--- src/rtl/rr_grant_scheduler_pkg.sv ---
// Shared types, default sizing and helpers for the round-robin grant scheduler.
// The scheduler FSM states and the one-hot grant encoder live here.
package grant_sched_pkg;

    typedef enum logic [1:0] {
        IDLE  = 2'd0,
        GRANT = 2'd1,
        HOLD  = 2'd2
    } state_e;

    localparam int DEF_NUM_REQ  = 4;
    localparam int DEF_HOLD_CYC = 2;
    localparam int DEF_MAX_WAIT = 16;
    localparam int MAX_REQ      = 16;
    localparam int MAX_ID_W     = 4;

    // Wide enough for the largest legal requester count; callers truncate.
    function automatic logic [MAX_REQ-1:0] onehot(input logic [MAX_ID_W-1:0] idx);
        onehot      = '0;
        onehot[idx] = 1'b1;
    endfunction

endpackage

--- src/rtl/rr_grant_scheduler_if.sv ---
// Requester/resource side bundle of the scheduler. The master drives requests and
// resource readiness; the slave (the scheduler) returns grants and status.
interface rr_grant_scheduler_if
    import grant_sched_pkg::*;
#(
    parameter int NUM_REQ = DEF_NUM_REQ,
    parameter int ID_W    = $clog2(NUM_REQ)
);
    logic [NUM_REQ-1:0] req;
    logic               res_ready;
    logic [NUM_REQ-1:0] gnt;
    logic [ID_W-1:0]    gnt_id;
    logic               active;
    logic [NUM_REQ-1:0] starve;

    modport master (
        output req, res_ready,
        input  gnt, gnt_id, active, starve
    );

    modport slave (
        input  req, res_ready,
        output gnt, gnt_id, active, starve
    );
endinterface

--- src/rtl/rr_grant_scheduler_pick.sv ---
// Combinational round-robin picker: first set request at or above the pointer,
// wrapping modulo NUM_REQ.
module rr_pick
    import grant_sched_pkg::*;
#(
    parameter int NUM_REQ = DEF_NUM_REQ,
    parameter int ID_W    = $clog2(NUM_REQ)
) (
    input  logic [NUM_REQ-1:0] i_req,
    input  logic [ID_W-1:0]    i_ptr,
    output logic               o_valid,
    output logic [ID_W-1:0]    o_idx
);
    logic [2*NUM_REQ-1:0] w_dbl;
    logic [NUM_REQ-1:0]   w_rot;
    logic [ID_W:0]        w_sum;

    // Rotating a doubled copy puts the pointer's requester at bit 0.
    assign w_dbl = {i_req, i_req};
    assign w_rot = NUM_REQ'(w_dbl >> i_ptr);

    always_comb begin
        o_valid = 1'b0;
        o_idx   = '0;
        w_sum   = '0;
        for (int k = NUM_REQ - 1; k >= 0; k--) begin
            if (w_rot[k]) begin
                w_sum = {1'b0, i_ptr} + (ID_W + 1)'(k);
                if (w_sum >= (ID_W + 1)'(NUM_REQ)) begin
                    w_sum = w_sum - (ID_W + 1)'(NUM_REQ);
                end
                o_valid = 1'b1;
                o_idx   = w_sum[ID_W-1:0];
            end
        end
    end
endmodule

--- src/rtl/rr_grant_scheduler.sv ---
// Round-robin scheduler: samples requests in IDLE, pulses a one-hot grant the next
// cycle, keeps the resource owned for HOLD_CYC cycles and flags starving requesters.
module rr_grant_scheduler
    import grant_sched_pkg::*;
#(
    parameter int NUM_REQ  = DEF_NUM_REQ,
    parameter int HOLD_CYC = DEF_HOLD_CYC,
    parameter int MAX_WAIT = DEF_MAX_WAIT,
    parameter int ID_W     = $clog2(NUM_REQ)
) (
    input logic             clk,
    input logic             rst_n,
    rr_grant_scheduler_if.slave bus
);
    localparam int HC_W      = (HOLD_CYC > 2) ? $clog2(HOLD_CYC - 1) : 1;
    localparam int HOLD_LOAD = (HOLD_CYC > 1) ? HOLD_CYC - 2 : 0;
    localparam int WT_W      = $clog2(MAX_WAIT + 1);

    state_e             r_state;
    logic [ID_W-1:0]    r_ptr;
    logic [ID_W-1:0]    r_gnt_id;
    logic [HC_W-1:0]    r_hold;
    logic [NUM_REQ-1:0] r_gnt;
    logic [NUM_REQ-1:0] r_starve;
    logic               r_active;
    logic [WT_W-1:0]    r_wait [NUM_REQ];

    logic               w_valid;
    logic [ID_W-1:0]    w_win;

    rr_pick #(.NUM_REQ(NUM_REQ), .ID_W(ID_W)) u_pick (
        .i_req   (bus.req),
        .i_ptr   (r_ptr),
        .o_valid (w_valid),
        .o_idx   (w_win)
    );

    always_ff @(posedge clk or negedge rst_n) begin
        if (!rst_n) begin
            r_state  <= IDLE;
            r_ptr    <= '0;
            r_gnt    <= '0;
            r_gnt_id <= '0;
            r_active <= 1'b0;
            r_hold   <= '0;
        end else begin
            case (r_state)
                IDLE: begin
                    if (w_valid && bus.res_ready) begin
                        r_gnt    <= NUM_REQ'(onehot(MAX_ID_W'(w_win)));
                        r_gnt_id <= w_win;
                        r_active <= 1'b1;
                        r_ptr    <= (w_win == ID_W'(NUM_REQ - 1)) ? '0 : w_win + ID_W'(1);
                        r_state  <= GRANT;
                    end else begin
                        r_gnt <= '0;
                    end
                end
                GRANT: begin
                    r_gnt <= '0;
                    if (HOLD_CYC > 1) begin
                        r_state <= HOLD;
                        r_hold  <= HC_W'(HOLD_LOAD);
                    end else begin
                        r_state  <= IDLE;
                        r_active <= 1'b0;
                    end
                end
                HOLD: begin
                    if (r_hold == '0) begin
                        r_state  <= IDLE;
                        r_active <= 1'b0;
                    end else begin
                        r_hold <= r_hold - HC_W'(1);
                    end
                end
                default: begin
                    r_state  <= IDLE;
                    r_gnt    <= '0;
                    r_active <= 1'b0;
                end
            endcase
        end
    end

    // A requester waits on any cycle it asks without holding the grant pulse.
    always_ff @(posedge clk or negedge rst_n) begin
        if (!rst_n) begin
            r_starve <= '0;
            for (int i = 0; i < NUM_REQ; i++) begin
                r_wait[i] <= '0;
            end
        end else begin
            for (int i = 0; i < NUM_REQ; i++) begin
                if (bus.req[i] && !r_gnt[i]) begin
                    if (r_wait[i] != WT_W'(MAX_WAIT)) begin
                        r_wait[i] <= r_wait[i] + WT_W'(1);
                    end
                    if (r_wait[i] >= WT_W'(MAX_WAIT - 1)) begin
                        r_starve[i] <= 1'b1;
                    end
                end else begin
                    r_wait[i] <= '0;
                end
            end
        end
    end

    assign bus.gnt    = r_gnt;
    assign bus.gnt_id = r_gnt_id;
    assign bus.active = r_active;
    assign bus.starve = r_starve;
endmodule

--- src/flat_wrapper.sv ---
// flat-port wrapper written by rule: the top's interface ports become plain ports
module rr_grant_scheduler_flat import grant_sched_pkg::*;
#(
    parameter int NUM_REQ  = DEF_NUM_REQ,
    parameter int HOLD_CYC = DEF_HOLD_CYC,
    parameter int MAX_WAIT = DEF_MAX_WAIT,
    parameter int ID_W     = $clog2(NUM_REQ)
)
  (clk, rst_n, bus_req, bus_res_ready, bus_gnt, bus_gnt_id, bus_active, bus_starve);
  rr_grant_scheduler_if #(.NUM_REQ(NUM_REQ), .ID_W(ID_W)) bus_i ();
  input logic clk;
  input logic rst_n;
  input wire logic [$bits(bus_i.req)-1:0] bus_req;
  input wire logic [$bits(bus_i.res_ready)-1:0] bus_res_ready;
  output wire logic [$bits(bus_i.gnt)-1:0] bus_gnt;
  output wire logic [$bits(bus_i.gnt_id)-1:0] bus_gnt_id;
  output wire logic [$bits(bus_i.active)-1:0] bus_active;
  output wire logic [$bits(bus_i.starve)-1:0] bus_starve;
  assign bus_i.req = bus_req;
  assign bus_i.res_ready = bus_res_ready;
  assign bus_gnt = bus_i.gnt;
  assign bus_gnt_id = bus_i.gnt_id;
  assign bus_active = bus_i.active;
  assign bus_starve = bus_i.starve;
  rr_grant_scheduler #(.NUM_REQ(NUM_REQ), .HOLD_CYC(HOLD_CYC), .MAX_WAIT(MAX_WAIT), .ID_W(ID_W)) u_core (.clk(clk), .rst_n(rst_n), .bus(bus_i));
endmodule
--- config.mk ---
export PLATFORM = ihp-sg13g2
export DESIGN_NAME = rr_grant_scheduler_flat
export DESIGN_NICKNAME = d
export VERILOG_FILES = /design/src/rtl/rr_grant_scheduler_pkg.sv /design/src/rtl/rr_grant_scheduler_if.sv /design/src/rtl/rr_grant_scheduler_pick.sv /design/src/rtl/rr_grant_scheduler.sv /design/src/flat_wrapper.sv
export SDC_FILE = /design/constraint.sdc
export NUM_CORES = 1
export LEC_CHECK = 0
export BUFFER_PORTS_ARGS = -buffer_cell sg13g2_buf_2
export CORE_UTILIZATION = 30
export CTS_CLUSTER_SIZE = 8
export DETAILED_ROUTE_END_ITERATION = 10
export GPL_TIMING_DRIVEN = 1
export PLACE_DENSITY_LB_ADDON = 0.3
export SLEW_MARGIN = 20
export SYNTH_ARGS = -nofsm -noshare
export SYNTH_HDL_FRONTEND = slang
export SYNTH_SLANG_ARGS = --single-unit
--- constraint.sdc ---
create_clock -name clk -period 2 [get_ports clk]
set_input_delay 0.4 -clock clk [delete_from_list [all_inputs] [get_ports clk]]
set_output_delay 0.4 -clock clk [all_outputs]
set_load 0.01 [all_outputs]
=== Word-level counts from Yosys, hierarchy flattened ===
Index checks and enable logic that the tools add are counted.

* Register bits: 36
* Input bits: 7
* Output and inout port bits: 11
* Logic and storage cells: 104

* Add/sub/neg operators: 13
* $lt $le $gt $ge: 10
* Equal/unequal tests: 13
* Shift operators: 1
* Mux-type cells: 33
* Bitwise logic cells: 1
* Reduce and logical (&&, ||, !) cells: 19

{| class="wikitable"
|+ Operator list
! cell !! number
|-
| two-way mux 5 bit || 8
|-
| two-way mux 2 bit || 11
|-
| adder 5 x 1 -> 5 bit, second input constant || 4
|-
| >= comparator 5 x 4 -> 1 bit, second input constant || 4
|-
| inequality test 5 bit, second input constant || 4
|-
| AND reduction 2 bit || 6
|-
| inequality test 2 bit, second input constant || 5
|-
| >= comparator 3 bit, second input constant || 3
|-
| two-way mux 1 bit || 8
|-
| one-hot mux 4 bit (2 select lines) || 1
|-
| >> shifter 8 x 2 -> 4 bit || 1
|-
| subtractor 2 x 1 -> 2 bit, second input constant || 4
|-
| adder 2 x 2 -> 3 bit, second input constant || 2
|-
| logical AND 1 bit || 6
|-
| one-hot mux 2 bit (3 select lines) || 1
|-
| < comparator 2 x 5 -> 1 bit, second input constant || 1
|-
| == test 2 bit, second input constant || 2
|-
| logical NOT 1 bit || 4
|-
| two-way mux 4 bit || 1
|-
| adder 2 x 1 -> 3 bit, second input constant || 1
|-
| >= comparator 2 x 3 -> 1 bit, second input constant || 1
|-
| one-hot mux 1 bit (3 select lines) || 1
|-
| AND reduction 3 bit || 1
|-
| adder 2 x 1 -> 2 bit, second input constant || 1
|-
| other kinds (9) || 9
|}

=== Logic depth before layout (Yosys ltp) ===
Gate-level depths: netlist (run 1).

* Depth after elaboration: 13
* Depth in mapped cells: 5
* Gate-level depth less buffers: 5

=== Hierarchy ===
From an unflattened synthesis (run 1), not the netlist that was laid out.

* Cells, all modules: 140
* Area, all modules: 2,776.0 um^2

{| class="wikitable"
|+ Modules (own cells, without submodules)
! module !! times used !! cells an instance !! area each (um^2) !! seq. area each (um^2)
|-
| rr_grant_scheduler || 1 || 128 || 2,645.4 || 1,714.6
|-
| rr_pick || 1 || 12 || 130.6 || 0.0
|}

=== Worst setup path after synthesis (run 1) ===
OpenSTA, ideal clock, no wires.

* Path kind: input to register
* Start: in bus_req[1]
* End: reg u_core.r_ptr[1]
* Setup time: 139 ps
* Arrival: 979 ps
* Required time: 1,861 ps
* Setup slack: 882 ps
* Stages on the path: 5
* Buffers on the path: 0
* Cell sequence: nor2b_2 > a21oi_1 > a221oi_1 > xnor2_1 > a21oi_1

* Cells in the longest elaborated chain, start to end: 7
* Elaborated cells on any way between the ends: 14
* Classes of those cells: add/sub (1); eq/ne (1); shift (1); mux (9); reduce/logical (2)

{| class="wikitable"
|+ Ends and longest elaborated chain
! element !! RTL line !! text
|-
| from (decl) || flat_wrapper.sv:13 || <nowiki>input wire logic [$bits(bus_i.req)-1:0] bus_req;</nowiki>
|-
| >> shifter 8 x 2 -> 4 bit (*) || rr_grant_scheduler_pick.sv:20 || <nowiki>assign w_rot = NUM_REQ'(w_dbl >> i_ptr);</nowiki>
|-
| two-way mux 2 bit or two-way mux 1 bit (tied branches) (4 in series) || rr_grant_scheduler_pick.sv:27 || <nowiki>if (w_rot[k]) begin</nowiki>
|-
| adder 2 x 1 -> 2 bit, or another cell as far along || rr_grant_scheduler.sv:53 || <nowiki>r_ptr <= (w_win == ID_W'(NUM_REQ - 1)) ? '0 : w_win + ID_W'(1);</nowiki>
|-
| two-way mux 2 bit or AND reduction 2 bit (tied branches) || -- ||
|-
| to (signal assigned) || rr_grant_scheduler.sv:53 ||
|-
| to (decl) || rr_grant_scheduler.sv:20 || <nowiki>logic [ID_W-1:0] r_ptr;</nowiki>
|}

Every way passes the cells marked *; elsewhere a longest branch is shown, timed or not.
A chain may end at the register's enable or synchronous reset.

=== Final worst setup path (run 1) ===
* Start: in bus_req[1]
* End: reg u_core.r_gnt[3], in the netlist u_core.bus.gnt[3]

* Cells in the longest elaborated chain, start to end: 11
* Elaborated cells on any way between the ends: 17
* Classes of those cells: order compare (2); shift (1); mux (12); reduce/logical (2)

{| class="wikitable"
|+ Ends and longest elaborated chain
! element !! RTL line !! text
|-
| >> shifter 8 x 2 -> 4 bit (*) || rr_grant_scheduler_pick.sv:20 ||
|-
| two-way mux 2 bit (4 in series) || rr_grant_scheduler_pick.sv:27 ||
|-
| < comparator 2 x 5 -> 1 bit (implied by the code) or >= comparator 2 x 1 -> 1 bit (tied branches) || rr_grant_scheduler_pkg.sv:20 || <nowiki>onehot[idx] = 1'b1;</nowiki>
|-
| logical AND 1 bit (implied by the code) || rr_grant_scheduler_pkg.sv:20 ||
|-
| two-way mux 1 bit (implied by the code) || rr_grant_scheduler_pkg.sv:20 ||
|-
| demux 1 bit (select 2 bit) || rr_grant_scheduler_pkg.sv:20 ||
|-
| two-way mux 4 bit (*) || rr_grant_scheduler.sv:49 || <nowiki>if (w_valid && bus.res_ready) begin</nowiki>
|-
| one-hot mux 4 bit (2 select lines) (*) || rr_grant_scheduler.sv:47 || <nowiki>case (r_state)</nowiki>
|-
| to (signal assigned) || rr_grant_scheduler.sv:50 || <nowiki>r_gnt <= NUM_REQ'(onehot(MAX_ID_W'(w_win)));</nowiki>
|-
| to (decl) || rr_grant_scheduler.sv:23 || <nowiki>logic [NUM_REQ-1:0] r_gnt;</nowiki>
|}

Marked as above.

==> run summary, run 1 <==
Placer Congestion -> 0.460
cts bufs inserted -> 9
Pleak -> 359 nW
CP Max Fanout -> 6
status -> finished clean
first-pass GRT wire length -> 6940 um
# Max-Cap Violations -> 0
vias in the first global route -> 1104
Syn. warnings -> 1
core area -> 8670 um2
DRT Pass-1 Iters -> 4
setup bufs post-CTS -> 0
Hold Crit Class -> reg2reg
worst slack, placed -> 686 ps
largest family of logic cells by synthesized area -> simple AND/OR/NAND/NOR gates
fin crit period -> 1090 ps
clock latency at the later pin of the worst-skew pair -> 220 ps
Synth-to-Final Area Change -> 12.9%
Die ar. -> 17100 um2
hold path cells -> 1
CP required -> 2090 ps
GRT overflow -> 0
Die Wd -> 131 um
Unique masters post-synth -> 20
Worst VDD drop -> 3.08 mV
drt via density -> 5.89
setup violators final -> 0
number of synthesized register bits -> 35
max-fanout violation count -> 0
Final ANT Viol Nets -> 0
Initial Util -> 31.8%
via count -> 1049
Worst path slowest cell -> a221oi_1
post-synthesis compound-gate area fraction -> 5.67%
largest net degree at the start of global routing -> 9
critical path type -> in2reg
WP depth -> 6
fin crit share -> 54.3%
share of layout cells above drive strength 1 -> 16.9%
register area share after synthesis -> 62.3%
post-cts resize count -> 0
antenna violations before repair -> 0
Post-CTS Hold Fix Bufs -> 0
WP data arrival -> 1170 ps
final hold vios -> 0
HPWL reported at the end of detailed placement -> 3160 um
commonest non-fill, non-tap cells in the layout -> dfrbpq_1, nor2_1, buf_2
Diodes inserted -> 0
pwr dens -> 536 nW/um2
setup TNS -> 0 ps
# clock sinks -> 35
Metal4 routed WL -> 40 um
DRC -> 0
reg2reg end -> u_core.r_ptr[1]
f_max -> 0.921 GHz
drt total wl -> 4190 um
Worst Setup End Kind -> register
Post-Syn Instances -> 141
critical path's top delay family -> compound AO/OA/AOI/OAI gates
fill count -> 558
IO Count -> 18
Max Slew Vio Count -> 0
PortBufs -> 17
commonest non-fill, non-tap cell in the layout -> dfrbpq_1
DR WL Metal3 -> 1750 um
ys flop type -> dfrbpq_1
Simple-Gate Fraction of Synth Area -> 20.6%
Die H -> 131 um
hold_sp -> u_core.r_state[1]
Reg-to-Reg Start -> u_core.r_ptr[1]
Slew Limit Headroom -> 87.2%
mux share of post-synthesis cell area -> 0.659%
hold path endpoint -> u_core.r_state[1]
syn nets -> 148
CTS clk-pin slew, worst paths -> 40 ps
Reg2Reg Depth -> 5
routed length per instance -> 23.5 um
floorplan row count -> 24
Mapped Area -> 2750 um2
# H-tree levels -> 3
Overall Global Routing Usage -> 3.76%
Tapcells -> 0
Worst-Margin Slew -> 321 ps
Bufs and invs on worst path -> 1
CP cell instances -> buf_2 -> nor2b_2 -> a21oi_1 -> a221oi_1 -> nand2_2 -> o21ai_1
final worst setup slack -> 914 ps
Largest stage delay, worst path -> 290 ps
TritonCTS clock tree -> built
Initial DRC Count -> 48
syn_area_per_cell -> 19.5 um2
post-synthesis xor/xnor area fraction -> 8.97%
CP startpoint kind -> input pin
wl on Metal2 -> 2400 um
R2R Setup Slk -> 1020 ps
NumNets Final -> 182
Post-Route Skew -> 3.16 ps
Clock Tree Buf Depth -> 2
root buffer cell -> buf_4
RSZ-0062 raised after global routing -> false
-- power by group --
part	internal (mW)	total, mW	switching (mW)
Combinational	0.0941	0.197	0.102
Clock	0.172	0.332	0.160
Sequential	1.08	1.14	0.0610
Total	1.34	1.67	0.323
-- flip-flops by register name (all words and copies together) (netlist names) --
| register | count |
|---|---|
| u_core.bus.gnt | 4 |
| u_core.r_state | 2 |
| u_core.bus.gnt_id | 2 |
| u_core.r_ptr | 2 |
| u_core.r_wait | 20 |
| u_core.bus.active | 1 |
| u_core.bus.starve | 4 |
-- final cells by class --
type | count | area [um2] | area share (%)
clock buffer | 9 | 131 | 4.20
clock inverter | 5 | 27.2 | 0.876
inverter | 9 | 49.0 | 1.58
multi-input combinational | 97 | 989 | 31.8
sequential | 35 | 1710 | 55.2
timing repair buffer | 23 | 198 | 6.36
-- worst reg2reg max path, delay by kind of cell (launching register included) --
family	cells	stage delay [ps]
AOI/OAI and AO/OA	2	260
xor gates and xnor gates	1	120
and+or+nand+nor	2	240
DFF	1	230
-- how the worst max path moves through the flow --
stage | from | slack, ps | to
floorplan | bus_req[1] | 880 | u_core.r_ptr[1]
global placement | bus_req[2] | 730 | u_core.bus.gnt[2]
detailed placement | bus_req[1] | 690 | u_core.bus.gnt[3]
CTS | bus_req[1] | 920 | u_core.bus.gnt[3]
global route | bus_req[1] | 840 | u_core.bus.gnt[1]
finish | bus_req[1] | 910 | u_core.bus.gnt[3]
-- per-layer routing --
| metal | track usage [%] | share of wire [%] | vias to the layer above |
|---|---|---|---|
| Metal1 | - | - | 570 |
| Metal4 | 0 | 0.96 | 0 |
| Metal2 | 9.85 | 57 | 464 |
| Metal5 | 0 | 0 | - |
| Metal3 | 5.73 | 42 | 15 |
-- cell families after synthesis --
logic type | count (synthesis)
flip-flops | 35
AO/OA/AOI/OAI | 16
XOR/XNOR | 17
buffers and inverters | 9
multiplexers | 1
AND/OR/NAND/NOR | 63
-- synthesized netlist by cell type (5+ instances only) --
library cell  instances  share of area [%]
inv_1                 9                1.8
xor2_1                8                4.2
nor2b_1               5                1.6
dfrbpq_1             35                 62
nor2_1               18                4.7
a21oi_1               8                2.6
nand2b_1              7                2.3
nand2_1               9                2.4
o21ai_1               6                2.0
xnor2_1               9                4.7
-- metrics by stage --
stage | total power [mW] | hold WS (ps) | utilization (%) | cells | instance area (um2)
final | 1.67 | 288 | 35.9 | 178 | 3110
after detailed placement | 1.35 | 280 | 34.0 | 164 | 2950
after global placement | 1.34 | 272 | 34.0 | 164 | 2950
after CTS | 1.68 | 293 | 35.9 | 178 | 3110
after global routing | 1.75 | 313 | 35.9 | 178 | 3110
after floorplan | 1.26 | 257 | - | 141 | 2750
Note: power is estimated with default switching activity, not from simulation.
==> run 2, diff against run 1 <==
--- a/config.mk
+++ b/config.mk
@@ -5,6 +5,7 @@
 export SDC_FILE = /design/constraint.sdc
 export NUM_CORES = 1
 export LEC_CHECK = 0
+export ABC_AREA = 1
 export BUFFER_PORTS_ARGS = -buffer_cell sg13g2_buf_2
 export CORE_UTILIZATION = 30
 export CTS_CLUSTER_SIZE = 8
==> constraint.sdc (replaced) <==
create_clock -name clk -period 0.97 [get_ports clk]
set_input_delay 0.194 -clock clk [delete_from_list [all_inputs] [get_ports clk]]
set_output_delay 0.194 -clock clk [all_outputs]
set_load 0.01 [all_outputs]
==> run 2 against run 1 <==
Via count rose by 32%. The run now ends with setup timing unresolved. Worst setup slack got worse by 1100 ps. First-iteration DRC count fell by 2.1%. Clock skew rose by 0.78 ps. Worst hold slack got worse by 100 ps. Utilization rose by 1.4 points. Largest cell class unchanged. Wire length rose by 17%.
==> run summary, run 2 <==
Slew Limit Headroom -> 91.5% (was 87.2%)
CP Max Fanout -> 6 (unchanged)
Max Slew Vio Count -> 0 (unchanged)
Post-Route Skew -> 3.94 ps (was 3.16 ps)
Initial Util -> 31.3% (was 31.8%)
f_max -> 0.903 GHz
final worst setup slack -> -137 ps (was 914 ps)
TritonCTS clock tree -> built (unchanged)
commonest non-fill, non-tap cells in the layout -> dfrbpq_1, inv_1, nand2_1 (was dfrbpq_1, nor2_1, buf_2)
root buffer cell -> buf_4 (unchanged)
antenna violations before repair -> 0 (unchanged)
setup violators final -> 8 (was 0)
worst slack, placed -> -118 ps (was 686 ps)
cell mode on critical path -> nand2_2
final hold vios -> 0 (unchanged)
drt via density -> 5.32 (was 5.89)
GRT Metal4 Usage -> 0% (unchanged)
RSZ-0062 raised after global routing -> true (was false)
Syn. warnings -> 1 (unchanged)
CP cell instances -> inv_8 -> nand2_2 -> nand2_2 -> nand2_1 -> nand3_1 -> buf_1 -> a21oi_2 -> nor2_2 -> nor2_2 -> nand2_2 -> nand2_1 (was buf_2 -> nor2b_2 -> a21oi_1 -> a221oi_1 -> nand2_2 -> o21ai_1)
Die ar. -> 18700 um2 (was 17100 um2)
Tapcells -> 0 (unchanged)
Worst path slowest cell -> dfrbpq_2 (was a221oi_1)
Metal3 GRT Util -> 6.40% (was 5.73%)
# H-tree levels -> 3 (unchanged)
status -> finished, violations left (was finished clean)
core area -> 9950 um2 (was 8670 um2)
syn_area_per_cell -> 15.4 um2 (was 19.5 um2)
pwr dens -> 1290 nW/um2 (was 536 nW/um2)
post-synth top area share -> 55.1% (was 62.3%)
cts bufs inserted -> 9 (unchanged)
NumNets Final -> 264 (was 182)
Largest stage delay, worst path -> 260 ps (was 290 ps)
syn nets -> 209 (was 148)
critical path type -> reg2reg (was in2reg)
largest net degree at the start of global routing -> 9 (unchanged)
vias in the first global route -> 1488 (was 1104)
failing checks -> setup timing
Synth-to-Final Area Change -> 19.4% (was 12.9%)
Top Usage Layer GRT -> Metal2 (unchanged)
CTS clk-pin slew, worst paths -> 40 ps (about the same)
ys flop type -> dfrbpq_1 (unchanged)
Bufs and invs on worst path -> 2 (was 1)
critical path's top delay family -> simple AND/OR/NAND/NOR gates (was compound AO/OA/AOI/OAI gates)
# clock sinks -> 35 (unchanged)
Overall Global Routing Usage -> 3.93% (was 3.76%)
DRT Pass-1 Iters -> 4 (unchanged)
Synth area leaders -> dfrbpq_1, nand2_1, nor3_1 (was dfrbpq_1, nor2_1, xnor2_1)
Diodes inserted -> 0 (unchanged)
# Max-Cap Violations -> 0 (unchanged)
most frequent cell after synthesis -> nand2_1 (was dfrbpq_1)
share of layout cells above drive strength 1 -> 26.5% (was 16.9%)
max reg flops -> 20 (unchanged)
Die Wd -> 137 um (was 131 um)
Hold Crit Class -> in2async (was reg2reg)
drt total wl -> 4900 um (was 4190 um)
Post-Syn Instances -> 202 (was 141)
Worst Setup End Kind -> register (unchanged)
via count -> 1382 (was 1049)
Finished Cell Area -> 3710 um2 (was 3110 um2)
register area share after synthesis -> 55.1% (was 62.3%)
Initial DRC Count -> 47 (was 48)
Post-synth top cells -> nand2_1, dfrbpq_1, inv_1 (was dfrbpq_1, nor2_1, inv_1, nand2_1, xnor2_1)
DP Area -> 3420 um2 (was 2950 um2)
CP startpoint kind -> register (was input pin)
WP data arrival -> 1220 ps (was 1170 ps)
IO Count -> 18 (unchanged)
clock latency at the later pin of the worst-skew pair -> 230 ps (was 220 ps)
Pleak -> 402 nW (was 359 nW)
number of synthesized register bits -> 35 (unchanged)
Worst-Margin Slew -> 213 ps (was 321 ps)
fin crit share -> 114%
Unique masters post-synth -> 20 (unchanged)
Final ANT Viol Nets -> 0 (unchanged)
most flop-heavy register -> u_core.r_wait (unchanged)
HPWL reported at the end of detailed placement -> 3700 um (was 3160 um)
CP required -> 1080 ps (was 2090 ps)
max-fanout violation count -> 0 (unchanged)
Mapped Area -> 3110 um2 (was 2750 um2)
DRC -> 0 (unchanged)
setup TNS -> -755 ps (was 0 ps)
first-pass GRT wire length -> 8240 um (was 6940 um)
fin crit period -> 1110 ps
Die H -> 137 um (was 131 um)
GRT overflow -> 0 (unchanged)
routed length per instance -> 18.8 um (was 23.5 um)
largest area contributor in the netlist -> dfrbpq_1 (unchanged)
commonest non-fill, non-tap cell in the layout -> dfrbpq_1 (unchanged)
grt Metal2 use -> 9.74% (was 9.85%)
Worst VDD drop -> 8.52 mV (was 3.08 mV)
PortBufs -> 17 (unchanged)
Clock Tree Buf Depth -> 2 (unchanged)
Placer Congestion -> 0.462 (was 0.460)
floorplan row count -> 26 (was 24)
## run 2: cell families after synthesis
family	after synthesis	synth area share [%]
flip-flops	35	55.1
AND/OR/NAND/NOR	113	30.8
buffers and inverters	33	7.76
AO/OA/AOI/OAI	20	5.83
XOR/XNOR	1	0.466
## run 2: cell type report
| class | count | area (um2) |
|---|---|---|
| fillers | 660 | 6240 |
| inverters | 31 | 201 |
| flip-flops and latches | 35 | 1720 |
| clock buffers | 9 | 131 |
| clock inverters | 5 | 27.2 |
| repair buffers | 46 | 419 |
| multi-input cells | 134 | 1220 |
## run 2: worst paths after layout
| path | startpoint | endpoint | slack (ps) | cells past startpoint |
|---|---|---|---|---|
| min in group clk | bus_res_ready | u_core.bus.active | 250 | 4 |
| max in group asynchronous | rst_n | u_core.r_wait[15] | 500 | 2 |
| worst min register to register | u_core.r_wait[10] | u_core.r_wait[10] | 270 | 1 |
| worst min-delay path | rst_n | u_core.r_wait[10] | 190 | 1 |
| worst max-delay path | u_core.r_ptr[0] | u_core.bus.gnt[3] | -140 | 11 |
| worst max register to register | u_core.r_ptr[0] | u_core.bus.gnt[3] | -140 | 11 |
## run 2: repair_timing
| action | CTS | global route |
|---|---|---|
| endpoints found under the setup margin | 9 | 10 |
| setup buffers | 6 | 3 |
| endpoints found under the hold margin | 0 | 0 |
| hold buffers | 0 | 0 |
| pin swaps | 6 | 6 |
| resized for setup | 4 | 16 |
## run 2: layer usage
layer	routed length [um]	share of wire (%)
Metal5	0	0
Metal4	15	0.31
Metal3	2240	46
Metal2	2650	54
## run 2: stage by stage
step / instances / hold WS, ps / util [%] / total power [mW]
floorplan: 202 / 250 / - / 3.50
global placement: 240 / 264 / 34.4 / 3.93
detailed placement: 240 / 266 / 34.4 / 3.93
CTS: 260 / 178 / 36.6 / 4.70
global route: 260 / 169 / 37.3 / 5.13
finish: 260 / 185 / 37.3 / 4.79
## run 2: worst reg2reg max path, stage delays in order, from the launching register on
cell,delay (ps)
dfrbpq_2,260
inv_8,50
nand2_2,40
nand2_2,90
nand2_1,80
nand3_1,100
buf_1,100
a21oi_2,60
nor2_2,60
nor2_2,80
nand2_2,50
nand2_1,30
## run 2: power by group
group          switching [mW]  internal (mW)  total, mW
registers               0.162           2.42       2.58
clock network           0.338          0.355      0.693
logic                   0.863          0.651       1.51
total                    1.36           3.43       4.79
==> run 3, diff against run 2 <==
--- a/config.mk
+++ b/config.mk
@@ -6,10 +6,11 @@
 export NUM_CORES = 1
 export LEC_CHECK = 0
 export ABC_AREA = 1
-export BUFFER_PORTS_ARGS = -buffer_cell sg13g2_buf_2
-export CORE_UTILIZATION = 30
+export CORE_UTILIZATION = 51
 export CTS_CLUSTER_SIZE = 8
 export DETAILED_ROUTE_END_ITERATION = 10
+export DONT_BUFFER_PORTS = 1
+export GPL_ROUTABILITY_DRIVEN = 0
 export GPL_TIMING_DRIVEN = 1
 export PLACE_DENSITY_LB_ADDON = 0.3
 export SLEW_MARGIN = 20
==> run 3 against run 2 <==
The flow still finishes with violations (setup timing). Cell area shrank 5.7%. Sequential share of layout area increased by 2.8 points. Largest cell class unchanged. Global-route usage increased by 2.3 points. Maximum frequency fell by 0.82%. Highest routed layer unchanged. Critical path depth is 2 lower. Critical path type unchanged. First-iteration DRC count up 110%. Via count increased by 0.87%. Largest power group unchanged. Cell count shrank 10%. Flip-flop and latch count unchanged. Die area shrank 32%.
==> run summary, run 3 (same netlist as run 2, synthesis figures left out) <==
Worst VDD drop -> 15.9 mV (was 8.52 mV)
Post-CTS Hold Fix Bufs -> 0 (unchanged)
RSZ-0062 raised after global routing -> true (unchanged)
CP required -> 1070 ps (was 1080 ps)
failing checks -> setup timing (unchanged)
share of layout cells above drive strength 1 -> 26.6% (was 26.5%)
Diodes inserted -> 0 (unchanged)
TritonCTS clock tree -> built (unchanged)
f_max -> 0.896 GHz (was 0.903 GHz)
Die ar. -> 12800 um2 (was 18700 um2)
GRT overflow -> 0 (unchanged)
Synth-to-Final Area Change -> 12.6% (was 19.4%)
Reg-to-Reg Start -> u_core.r_ptr[0] (unchanged)
DP Area -> 3160 um2 (was 3420 um2)
PortBufs -> 0 (was 17)
HPWL reported at the end of detailed placement -> 3730 um (was 3700 um)
Slew Limit Headroom -> 91.9% (was 91.5%)
fin crit share -> 115% (was 114%)
Hold Crit Class -> in2async (unchanged)
Metal4 routed WL -> 241 um (was 15 um)
cts bufs inserted -> 9 (unchanged)
Initial Util -> 52.9% (was 31.3%)
Clock Tree Buf Depth -> 2 (unchanged)
setup violators final -> 9 (was 8)
Setup crit start -> u_core.r_ptr[0] (unchanged)
NumNets Final -> 237 (was 264)
via count -> 1394 (was 1382)
CTS clk-pin slew, worst paths -> 40 ps (about the same)
Pleak -> 166 nW (was 402 nW)
max reg flops -> 20 (unchanged)
routed length per instance -> 22.0 um (was 18.8 um)
# Max-Cap Violations -> 0 (unchanged)
drt via density -> 5.98 (was 5.32)
WP data arrival -> 1210 ps (was 1220 ps)
DR WL Metal3 -> 2190 um (was 2240 um)
Max Slew Vio Count -> 0 (unchanged)
largest net degree at the start of global routing -> 36 (was 9)
root buffer cell -> buf_4 (unchanged)
first-pass GRT wire length -> 8720 um (was 8240 um)
Post-Route Skew -> 3.91 ps (was 3.94 ps)
Finished Cell Area -> 3500 um2 (was 3710 um2)
DRC -> 0 (unchanged)
Worst-Margin Slew -> 203 ps (was 213 ps)
commonest non-fill, non-tap cells in the layout -> dfrbpq_1, inv_1, nand2_2 (was dfrbpq_1, inv_1, nand2_1)
drt total wl -> 5120 um (was 4900 um)
Final ANT Viol Nets -> 0 (unchanged)
Tapcells -> 0 (unchanged)
DRT Pass-1 Iters -> 4 (unchanged)
CP Max Fanout -> 6 (unchanged)
Die H -> 113 um (was 137 um)
pwr dens -> 1360 nW/um2 (was 1290 nW/um2)
Overall Global Routing Usage -> 6.25% (was 3.93%)
most flop-heavy register -> u_core.r_wait (unchanged)
status -> finished, violations left (unchanged)
IO Count -> 18 (unchanged)
CP startpoint kind -> register (unchanged)
final worst setup slack -> -146 ps (was -137 ps)
# clock sinks -> 35 (unchanged)
post-route non-filler standard cell count -> 233 (was 260)
wl on Metal2 -> 2690 um (was 2650 um)
Die Wd -> 113 um (was 137 um)
floorplan row count -> 20 (was 26)
antenna violations before repair -> 0 (unchanged)
core area -> 5880 um2 (was 9950 um2)
clock latency at the later pin of the worst-skew pair -> 220 ps (was 230 ps)
Worst Setup End Kind -> register (unchanged)
critical path type -> reg2reg (unchanged)
# H-tree levels -> 3 (unchanged)
commonest non-fill, non-tap cell in the layout -> dfrbpq_1 (unchanged)
Initial DRC Count -> 97 (was 47)
placed cells -> 211 (was 240)
final hold vios -> 0 (unchanged)
max-fanout violation count -> 0 (unchanged)
WHS -> 67.8 ps (was 185 ps)
vias in the first global route -> 1423 (was 1488)
fin crit period -> 1120 ps (was 1110 ps)
==> run 3: repair_timing <==
action                                  in CTS  in global routing
endpoints found under the hold margin        0                  0
pin swaps                                    8                 12
setup buffers                                4                  4
endpoints found under the setup margin       8                 10
resized for setup                            9                 22
==> run 3: critical path: stages, from the launching register on <==
cell      delay [ps]
dfrbpq_2         260
buf_2            120
xor2_1           140
inv_1             50
nand3_1           60
buf_1             90
nand2_2           50
nand2_2           50
nand3_1          110
nand3_1           70
==> run 3: path summary, 6_finish.rpt <==
kind | end | slack, ps | depth (start not counted)
worst min register to register | u_core.r_wait[15] | 290 | 1
worst min-delay path | u_core.bus.gnt_id[0] | 70 | 0
max in group asynchronous | u_core.bus.starve[0] | 870 | 0
worst max register to register | u_core.r_ptr[1] | -150 | 9
min in group clk | u_core.r_wait[4] | 160 | 3
worst max-delay path | u_core.r_ptr[1] | -150 | 9
==> run 3: power breakdown <==
part	switching [mW]	internal (mW)
Combinational	0.816	0.569
Sequential	0.241	2.43
Clock	0.351	0.355
Total	1.41	3.35
==> run 3: final cells by class <==
type / instances / area (um2)
inverters: 31 / 194
clock buffers: 9 / 131
fillers: 317 / 2380
repair buffers: 19 / 178
multi-input cells: 134 / 1260
clock inverters: 5 / 27.2
flip-flops and latches: 35 / 1720
==> run 3: per-stage QoR <==
step           util (%)  power (mW)  TNS [ps]  setup WS (ps)
2_1_floorplan         -        3.50         0           16.5
3_3_place_gp       53.8        3.73      -240          -53.7
3_5_place_dp       53.8        3.79      -693           -127
4_1_cts            57.7        4.59      -890           -130
5_1_grt            59.6        5.04     -1920           -249
6_report           59.6        4.76     -1100           -146
==> run 3: routing by layer <==
metal / track usage [%] / up-vias / share of wire (%)
Metal2: 15.9 / 634 / 53
Metal3: 9.23 / 35 / 43
Metal5: 0 / - / 0
Metal1: - / 725 / -
Metal4: 0.757 / 0 / 4.7
